<file path="src/rtl/uio_bus_arbiter.sv">
// Two-requester round-robin arbiter for the shared bidirectional uio pad bank.
// Bounds each drive burst, forces released-bus turnaround cycles, and samples the pads while idle.
module uio_bus_arbiter #(
   parameter int WIDTH       = 8,
   parameter int MAX_BURST   = 16,
   parameter int TURN_CYCLES = 1
) (
   input  logic             clk,
   input  logic             rst,
   input  logic [1:0]       req,
   input  logic [WIDTH-1:0] data0,
   input  logic [WIDTH-1:0] data1,
   input  logic [WIDTH-1:0] pad_in,
   output logic [1:0]       gnt,
   output logic [WIDTH-1:0] pad_out,
   output logic [WIDTH-1:0] pad_oe,
   output logic [WIDTH-1:0] rx_data,
   output logic             rx_valid
);

   localparam int BW = (MAX_BURST > 1) ? $clog2(MAX_BURST) : 1;
   localparam int TW = (TURN_CYCLES > 1) ? $clog2(TURN_CYCLES) : 1;
   localparam logic [BW-1:0] BURST_LAST = BW'(MAX_BURST - 1);
   localparam logic [TW-1:0] TURN_LAST  = TW'(TURN_CYCLES - 1);

   typedef enum logic [1:0] {
      IDLE  = 2'd0,
      DRIVE = 2'd1,
      TURN  = 2'd2
   } state_t;

   state_t        state;
   logic          owner;
   logic          ptr;
   logic [BW-1:0] burst_cnt;
   logic [TW-1:0] turn_cnt;

   always_ff @(posedge clk or posedge rst) begin
      if (rst) begin
         state     <= IDLE;
         owner     <= 1'b0;
         ptr       <= 1'b0;
         burst_cnt <= '0;
         turn_cnt  <= '0;
         rx_data   <= '0;
         rx_valid  <= 1'b0;
      end else begin
         rx_valid <= (state == IDLE);
         case (state)
            IDLE: begin
               rx_data <= pad_in;
               if (req != 2'b00) begin
                  owner     <= (req == 2'b11) ? ptr : req[1];
                  burst_cnt <= '0;
                  state     <= DRIVE;
               end
            end
            DRIVE: begin
               // A release and a timeout on the same edge take one path, so ptr moves once.
               if (!req[owner] || burst_cnt == BURST_LAST) begin
                  state    <= TURN;
                  ptr      <= ~owner;
                  turn_cnt <= '0;
               end else begin
                  burst_cnt <= burst_cnt + 1'b1;
               end
            end
            TURN: begin
               if (turn_cnt == TURN_LAST) begin
                  state <= IDLE;
               end else begin
                  turn_cnt <= turn_cnt + 1'b1;
               end
            end
            default: state <= IDLE;
         endcase
      end
   end

   // Outputs decode straight from state so an async reset releases the pads immediately.
   assign gnt     = (state == DRIVE) ? (owner ? 2'b10 : 2'b01) : 2'b00;
   assign pad_oe  = {WIDTH{state == DRIVE}};
   assign pad_out = (state == DRIVE) ? (owner ? data1 : data0) : '0;

endmodule

</file>
<file path="config.mk">
export PLATFORM = ihp-sg13g2
export DESIGN_NAME = uio_bus_arbiter
export DESIGN_NICKNAME = d
export VERILOG_FILES = /design/src/rtl/uio_bus_arbiter.sv
export SDC_FILE = /design/constraint.sdc
export NUM_CORES = 1
export LEC_CHECK = 0
export BUFFER_PORTS_ARGS = -buffer_cell sg13g2_buf_1
export CORE_UTILIZATION = 40
export DETAILED_ROUTE_END_ITERATION = 6
export MAX_ROUTING_LAYER = Metal4
export PLACE_DENSITY = 0.72
export RECOVER_POWER = 50
export SYNTH_ARGS = -nofsm -noshare
export SYNTH_HDL_FRONTEND = slang
export SYNTH_SLANG_ARGS = --single-unit
</file>
<file path="constraint.sdc">
create_clock -name clk -period 1.1 [get_ports clk]
set_clock_uncertainty 0.15 [all_clocks]
set_input_delay 0 -clock clk [delete_from_list [all_inputs] [get_ports clk]]
set_output_delay 0 -clock clk [all_outputs]
set_load 0.02 [all_outputs]
</file>
# [Yosys cells after proc, flatten, opt, wreduce, memory -nomap -nowiden]
# Cells that the tools add are included.
[totals] regBits=18 output_inout_bits=27 wordCells=47
[classes] addsub=2 order_cmp=1 n_eq_ne=8 muxes=17 bitwise=1 reduce_logical=11
[op_table] cell="8-bit two-way mux" n=2
[op_table] cell="2-bit two-way mux" n=5
[op_table] cell="4-bit two-way mux" n=2
[op_table] cell="4-bit one-hot mux with 2 select lines" n=1
[op_table] cell="2-bit one-hot mux with 3 select lines" n=1
[op_table] cell="2-bit AND reduction" n=3
[op_table] cell="3-bit AND reduction" n=2
[op_table] cell="2-bit nonzero test" n=3
[op_table] cell="1-bit two-way mux" n=5
[op_table] cell="4-bit by 1-bit adder with 4-bit output, second input constant" n=1
[op_table] cell="2-bit equality test, second input constant" n=2
[op_table] cell="4-bit equality test, second input constant" n=1
[op_table] cell="2-bit by 1-bit != test with 1-bit output, second input constant" n=2
[op_table] cell="2-bit != test, second input constant" n=2
[op_table] cell="2-bit by 1-bit equality test with 1-bit output, second input constant" n=1
[op_table] cell="2-bit zero test" n=1
[op_table] cell="1-bit by 2-bit < comparator with 1-bit output, second input constant" n=1
[op_table] cell="1-bit one-hot mux with 2 select lines" n=1
[op_table] cell="1-bit adder, second input constant" n=1
[op_table] cell="1-bit zero test" n=1
[op_table] cell="1-bit logical OR" n=1
[op_table] cell="1-bit inverter" n=1

# [Depth between registers and ports, before layout]
# Gate-level depths: netlist (run 1).
[logic_depth] word_depth=6 mapped_depth=5 depth_no_buf=5

# [Worst setup path before layout (run 1)]
# No wires, ideal clock.
[synth_timing] kind="reg2reg" from="register state[1]" to="register burst_cnt[0]" setup_time_ns=0.119 t_arrival_ns=0.726 required_ns=0.831 slack_ns=0.105 path_stages_with_launch=6 path_buffers=0 period_less_slack_ns=0.995 path_cell_list="dfrbpq_1 > nand2b_2 > inv_2 > nand3_1 > and2_2 > a21o_1"
[synth_between] elab_chain_cells=3 word_cells_on_any_way=7
[synth_lines] item="from (decl)" line_no="32" text="state_t state;"
[synth_lines] item="from (signal assigned)" line_no="40" text="state <= IDLE;"
[synth_lines] item="from (signal assigned)" line_no="55" text="state <= DRIVE;"
[synth_lines] item="from (signal assigned)" line_no="61" text="state <= TURN;"
[synth_lines] item="2-bit by 1-bit equality test with 1-bit output (*)"
[synth_lines] item="net pad_oe[0]" line_no="16" text="output logic [WIDTH-1:0] pad_oe,"
[synth_lines] item="2-bit != test (no line) / 2-bit nonzero test (equally long branches)"
[synth_lines] item="3-bit AND reduction (no line)"
[synth_lines] item="to (signal assigned)" line_no="65" text="burst_cnt <= burst_cnt + 1'b1;"
[synth_lines] item="to (decl)" line_no="35" text="logic [BW-1:0] burst_cnt;"
# The timed path passes the listed nets; every way through them passes the cells marked *.
# A chain may end at the register's enable or synchronous reset.

# [Final worst setup path (run 1)]
[layout_timing] from="register state[1]" to="register rx_data[4]"
[layout_between] elab_chain_cells=1
[layout_lines] item="2-bit zero test" line_no="49" text="case (state)"
[layout_lines] item="to (signal assigned)" line_no="51" text="rx_data <= pad_in;"
[layout_lines] item="to (decl)" line_no="17" text="output logic [WIDTH-1:0] rx_data,"
# Every way passes these cells.

==> results of run 1 <==
## power breakdown
group	switching (mW)	internal, mW	total, mW
combinational	0.794	0.639	1.43
clock	0.142	0.0984	0.241
sequential	0.0980	1.19	1.29
## cells in the final DEF (no fill, tap or decap)
master	instances
a21o_1	2
nor2_1	7
buf_8	1
nand4_1	1
inv_2	1
and2_2	1
mux2_1	8
nor2b_1	2
dlygate4sd3_1	11
and4_1	1
a21oi_1	17
nand2b_1	10
mux2_2	1
nand2b_2	2
nand3_1	2
buf_2	14
and2_1	1
buf_1	53
buf_4	3
nand2_1	10
dfrbpq_1	17
inv_1	6
o21ai_1	3
## worst paths after layout
| path | startpoint | endpoint | slack (ns) | cells after the start |
|---|---|---|---|---|
| max in group asynchronous | rst | rx_data[3] | 0.17 | 4 |
| min in group asynchronous | rst | state[0] | 0.36 | 3 |
| hold reg to reg | burst_cnt[3] | burst_cnt[3] | 0.17 | 1 |
| setup / recovery | state[1] | rx_data[4] | 0.05 | 3 |
| setup reg to reg | state[1] | rx_data[4] | 0.05 | 3 |
| hold / removal | data1[2] | pad_out[2] | 0.08 | 4 |
## logic make-up after synthesis
| logic type | Yosys count | synth area share [%] |
|---|---|---|
| and+or+nand+nor | 37 | 19.9 |
| AOI/OAI and AO/OA | 22 | 12.7 |
| DFF | 17 | 51.0 |
| buffers and inverters | 15 | 6.44 |
| muxes | 9 | 10.0 |
## worst max-delay path, stage by stage (launching register included)
cell      delay, ns
dfrbpq_1       0.21
nor2_1         0.18
buf_2          0.21
mux2_1         0.20
## state kept, by name (all words and copies together) (netlist names)
name       cells
rx_data        8
owner          1
state          2
rx_valid       1
ptr            1
burst_cnt      4
## area by class of cell
type                    instances  area (um^2)  area share, %
flip-flops and latches         17          833           35.8
inverters                       4         23.6           1.01
multi-input cells              68          697           29.9
repair buffers                 77          713           30.6
clock inverters                 3         16.3          0.701
clock buffers                   5         45.4           1.95
## stage by stage
step | cells | hold WS (ns) | setup slack (ns) | total power [mW]
after floorplan | 100 | -0.0309 | 0.105 | 2.22
after global placement | 154 | 0.0394 | 0.134 | 2.56
after detailed placement | 154 | 0.0397 | 0.0962 | 2.59
after CTS | 172 | 0.0823 | 0.00503 | 2.88
after global routing | 174 | 0.0967 | -0.00978 | 3.14
final | 174 | 0.0810 | 0.0450 | 2.97
## metal layers
layer	track usage, %	share of wire, %
Metal2	18.9	70
Metal3	6.90	29
Metal4	0	0.57
Metal5	-	0
## synth_stat cells (all sizes together)
cell | instances | area share [%]
nand2b | 12 | 7.3
a21oi | 17 | 9.4
nand4 | 1 | 0.67
dfrbpq | 17 | 51
buf | 11 | 5.0
nor2b | 2 | 1.1
and2 | 2 | 1.2
mux2 | 9 | 10
nand2 | 10 | 4.4
o21ai | 3 | 1.7
nor2 | 7 | 3.1
nand3 | 2 | 1.1
inv | 4 | 1.4
and4 | 1 | 0.89
a21o | 2 | 1.6
## what timing repair did
item | 4_1_cts | 5_1_grt
endpoints found under the hold margin | 16 | 0
hold buffers | 11 | 0
setup endpoints to repair | 8 | 21
gates resized for setup | 10 | 7
setup buffers | 0 | 2
==> results.json, run 1 <==
{
  "status": "finished clean",
  "synth_nets": 128,
  "relSlewSlack_pct": 92.0,
  "worst_ep_arrival_time_ns": 0.98,
  "metal4_length_um": 23,
  "grt_max_degree": 9,
  "drv_cap": 0,
  "grt_pass1_vias": 892,
  "synth.ff_latch_count": 17,
  "worst_pin_slew_ns": 0.200,
  "io_buffer_count": 54,
  "critical_path.max_fanout": 8,
  "antenna_found_initial": 0,
  "finalCritPeriodShare_pct": 95.9,
  "grt_pass1_wl_mm": 6.06,
  "rows": 16,
  "hold_viol": 0,
  "place_hpwl_mm": 2.97,
  "postSynthAreaPerCell_um2": 16.3,
  "worstPathRequired_ns": 1.02,
  "leakagePower_nw": 109,
  "ys_types": 19,
  "area_delta_synth_final_pct": 42.6,
  "fill_cells": 203,
  "fin_area_mm2": 0.00233,
  "max_freq_ghz": 0.948,
  "fp.dieH_um": 98.9,
  "holdCritPathClass": "in2out",
  "setup-tns-final_ns": 0,
  "dieArea_mm2": 0.00978,
  "cts.sinks": 17,
  "critPathKind": "reg2reg",
  "synth.cell_area_mm2": 0.00163,
  "viasPerCell": 5.04,
  "clk_pin_slew_ns": 0.06,
  "startpoint_type": "flip-flop",
  "numCtsBuffers": 5,
  "via_count": 877,
  "ys_seq_area_share_pct": 51.0,
  "fp.dieW_um": 98.9,
  "drt-metal2-wl_mm": 2.86,
  "wl_mm": 4.07,
  "worst_setup_path_end_kind": "flip-flop",
  "power_density_mw_per_mm2": 1270,
  "clock_latency_ns": 0.19,
  "routedWlPerCell_um": 23.4,
  "grt_remaining_overflow": 0,
  "slew_violations": 0,
  "dr_wl_metal3_mm": 1.19,
  "ir_worst_vdd_mv": 9.64,
  "diodes": 0,
  "drc_errors": 0,
  "placed_area_mm2": 0.00202,
  "nNetsFinal": 201,
  "htreeDepth": 2,
  "finalCriticalPeriod_ns": 1.05,
  "track_usage_pct": 8.42,
  "setup_viol_count_final": 0,
  "drt-initial-drc-count": 73,
  "utilization_pct": 60.7,
  "postRouteAntennaNets": 0,
  "ys_warn_count": 1,
  "coreArea_mm2": 0.00383,
  "drive_above_1_share_pct": 13.2,
  "cts-root-buf": "buf_2",
  "ios": 55,
  "netlist_instances": 100,
  "cts_tree": "done",
  "first_pass_iters": 4,
  "nWellTaps": 0,
  "drv_fanout": 0,
  "cts_buffer_depth": 2,
  "start_util_pct": 42.6,
  "gp_congestion": 0.607
}
Power figures use the tool's default switching activity.
==> inputs of run 2 (changes only) <==
--- a/config.mk
+++ b/config.mk
@@ -6,6 +6,7 @@
 export NUM_CORES = 1
 export LEC_CHECK = 0
 export BUFFER_PORTS_ARGS = -buffer_cell sg13g2_buf_1
+export CORE_MARGIN = 25
 export CORE_UTILIZATION = 40
 export DETAILED_ROUTE_END_ITERATION = 6
 export MAX_ROUTING_LAYER = Metal4
==> constraint.sdc (replaced) <==
create_clock -name clk -period 1.2 [get_ports clk]
set_clock_uncertainty 0.15 [all_clocks]
set_input_delay 0 -clock clk [delete_from_list [all_inputs] [get_ports clk]]
set_output_delay 0 -clock clk [all_outputs]
set_load 0.02 [all_outputs]
==> run 2 against run 1 <==
Sequential power down 7%. Die area rose by 33%. Critical path depth rose by 1. Largest power group is now sequential cells.
==> results.json, run 2 (synthesis gave the netlist of run 1 again) <==
{
  "status": "finished clean",
  "rr_worst_depth": 4,
  "largest_reg_flops": 8,
  "drive_above_1_share_pct": 5.88,
  "path_buf_inv": 2,
  "hold_end": "pad_out[3]",
  "cts.sinks": 17,
  "relSlewSlack_pct": 91.3,
  "dieArea_mm2": 0.0130,
  "seq_power_share_pct": 46.2,
  "clock_latency_ns": 0.18,
  "nNetsFinal": 197,
  "gp_congestion": 0.580,
  "drv_cap": 0,
  "worst_setup_path_end_kind": "output port",
  "layout_commonest_cell": "buf_1",
  "worst_pin_slew_ns": 0.218,
  "power_density_mw_per_mm2": 1160,
  "startpoint_type": "flip-flop",
  "critical_path.max_fanout": 8,
  "p_clk_share_pct": 8.3,
  "switching_share_pct": 35.7,
  "htreeDepth": 2,
  "leakagePower_nw": 113,
  "crit_family": "buffers and inverters",
  "numCtsBuffers": 5,
  "viasPerCell": 5.13,
  "io_buffer_count": 54,
  "postRouteAntennaNets": 0,
  "r2r_slack_ns": 0.14,
  "critPathMaxStageDelay_ns": 0.20,
  "crit_top_cell": "buf_1",
  "most-common-layout-cells": "buf_1, a21oi_1, dfrbpq_1",
  "worstPathRequired_ns": 1.05,
  "cts-root-buf": "buf_2",
  "path_cells": "nand2b_2, buf_1, a21oi_1, buf_1",
  "area_delta_synth_final_pct": 37.4,
  "hold_viol": 0,
  "holdCritPathClass": "in2out",
  "finalCriticalPeriod_ns": 1.09,
  "drc_errors": 0,
  "fp.dieH_um": 114,
  "fin_area_mm2": 0.00224,
  "max_freq_ghz": 0.918,
  "r2r_start": "owner",
  "rows": 16,
  "cts_tree": "done",
  "combPwrFrac_pct": 45.5,
  "critPathKind": "reg2out",
  "start_util_pct": 42.6,
  "grt_pass1_vias": 861,
  "wl_mm": 4.12,
  "setup-tns-final_ns": 0,
  "ir_worst_vdd_mv": 8.75,
  "grt_remaining_overflow": 0,
  "slew_violations": 0,
  "fp.dieW_um": 114,
  "largestRegisters": "rx_data: 8 flops, burst_cnt: 4 flops, state: 2 flops",
  "track_usage_pct": 6.34,
  "internal-power_mw": 1.67,
  "nWellTaps": 0,
  "rsz0062_at_grt": "false",
  "place_hpwl_mm": 3.36,
  "coreArea_mm2": 0.00383,
  "antenna_found_initial": 0,
  "drv_fanout": 0,
  "setup_viol_count_final": 0,
  "p_switching_mw": 0.927,
  "clk_pin_slew_ns": 0.05,
  "first_pass_iters": 4,
  "placed_area_mm2": 0.00200,
  "ios": 55,
  "cts_buffer_depth": 2,
  "grt_max_degree": 9,
  "regMostFlops": "rx_data",
  "finalCritPeriodShare_pct": 90.8,
  "via_count": 872,
  "diodes": 0,
  "cts_setup_buffers": 0,
  "timing.rr.end": "burst_cnt[1]",
  "grt_pass1_wl_mm": 6.13,
  "worst_ep_arrival_time_ns": 0.94,
  "routedWlPerCell_um": 24.2,
  "drt-initial-drc-count": 31,
  "hold_path_startpoint": "data1[3]",
  "crit_slowest_cell": "dfrbpq_1",
  "holdPathStages": 4,
  "power_mw": 2.60
}
## run 2: cell count changes in the layout (fill, tap and decap cells not counted), sizes merged
cell | before | now
buf | 71 | 67
## run 2: power groups by stage
stage	sequential (mW)	combinational, mW	clock (mW)
2_1_floorplan	1.27	0.762	0
3_3_place_gp	1.20	1.16	0
3_5_place_dp	1.21	1.17	0
4_1_cts	1.20	1.20	0.220
5_1_grt	1.22	1.28	0.248
6_report	1.20	1.18	0.215
## run 2: layout make-up
type                    count  area [um^2]
clock buffers               5         45.4
multi-input cells          68          695
fillers                   207         1590
flip-flops and latches     17          833
clock inverters             3         16.3
repair buffers             73          631
inverters                   4         23.6
## run 2: routing by layer
layer,wire length [um],GRT usage [%],vias up
Metal1,-,-,478
Metal3,1150,5.16,17
Metal4,59,0,0
Metal2,2910,14.2,377
Metal5,0,-,-
## run 2: worst register-to-register path, stage delays in order (launching register included)
cell and delay, ns:
dfrbpq_1 0.23, mux2_1 0.21, nand3_1 0.12, and2_2 0.13
a21o_1 0.11
## run 2: repair_timing
item | 4_1_cts | 5_1_grt
hold buffers | 11 | 0
resized for setup | 0 | 0
endpoints found under the hold margin | 13 | 0
setup endpoints to repair | 0 | 0
## run 2: worst max path at each step
stage / endpoint / slack, ns / cells after the start / start
4_1_cts: pad_out[2] / 0.10 / 4 / state[1]
6_report: pad_out[0] / 0.11 / 4 / state[1]
2_1_floorplan: burst_cnt[0] / 0.20 / 5 / state[1]
3_3_place_gp: rx_data[7] / 0.19 / 3 / state[0]
5_1_grt: pad_out[2] / 0.03 / 4 / state[1]
3_5_place_dp: burst_cnt[0] / 0.15 / 4 / owner
## run 2: metrics by stage
step / hold WS (ns) / std cells / util [%] / setup slack (ns)
floorplan: -0.0309 / 100 / - / 0.205
global placement: 0.0372 / 151 / 52.3 / 0.190
detailed placement: 0.0423 / 151 / 52.3 / 0.150
CTS: 0.110 / 170 / 58.6 / 0.103
global route: 0.126 / 170 / 58.6 / 0.0260
finish: 0.109 / 170 / 58.6 / 0.110
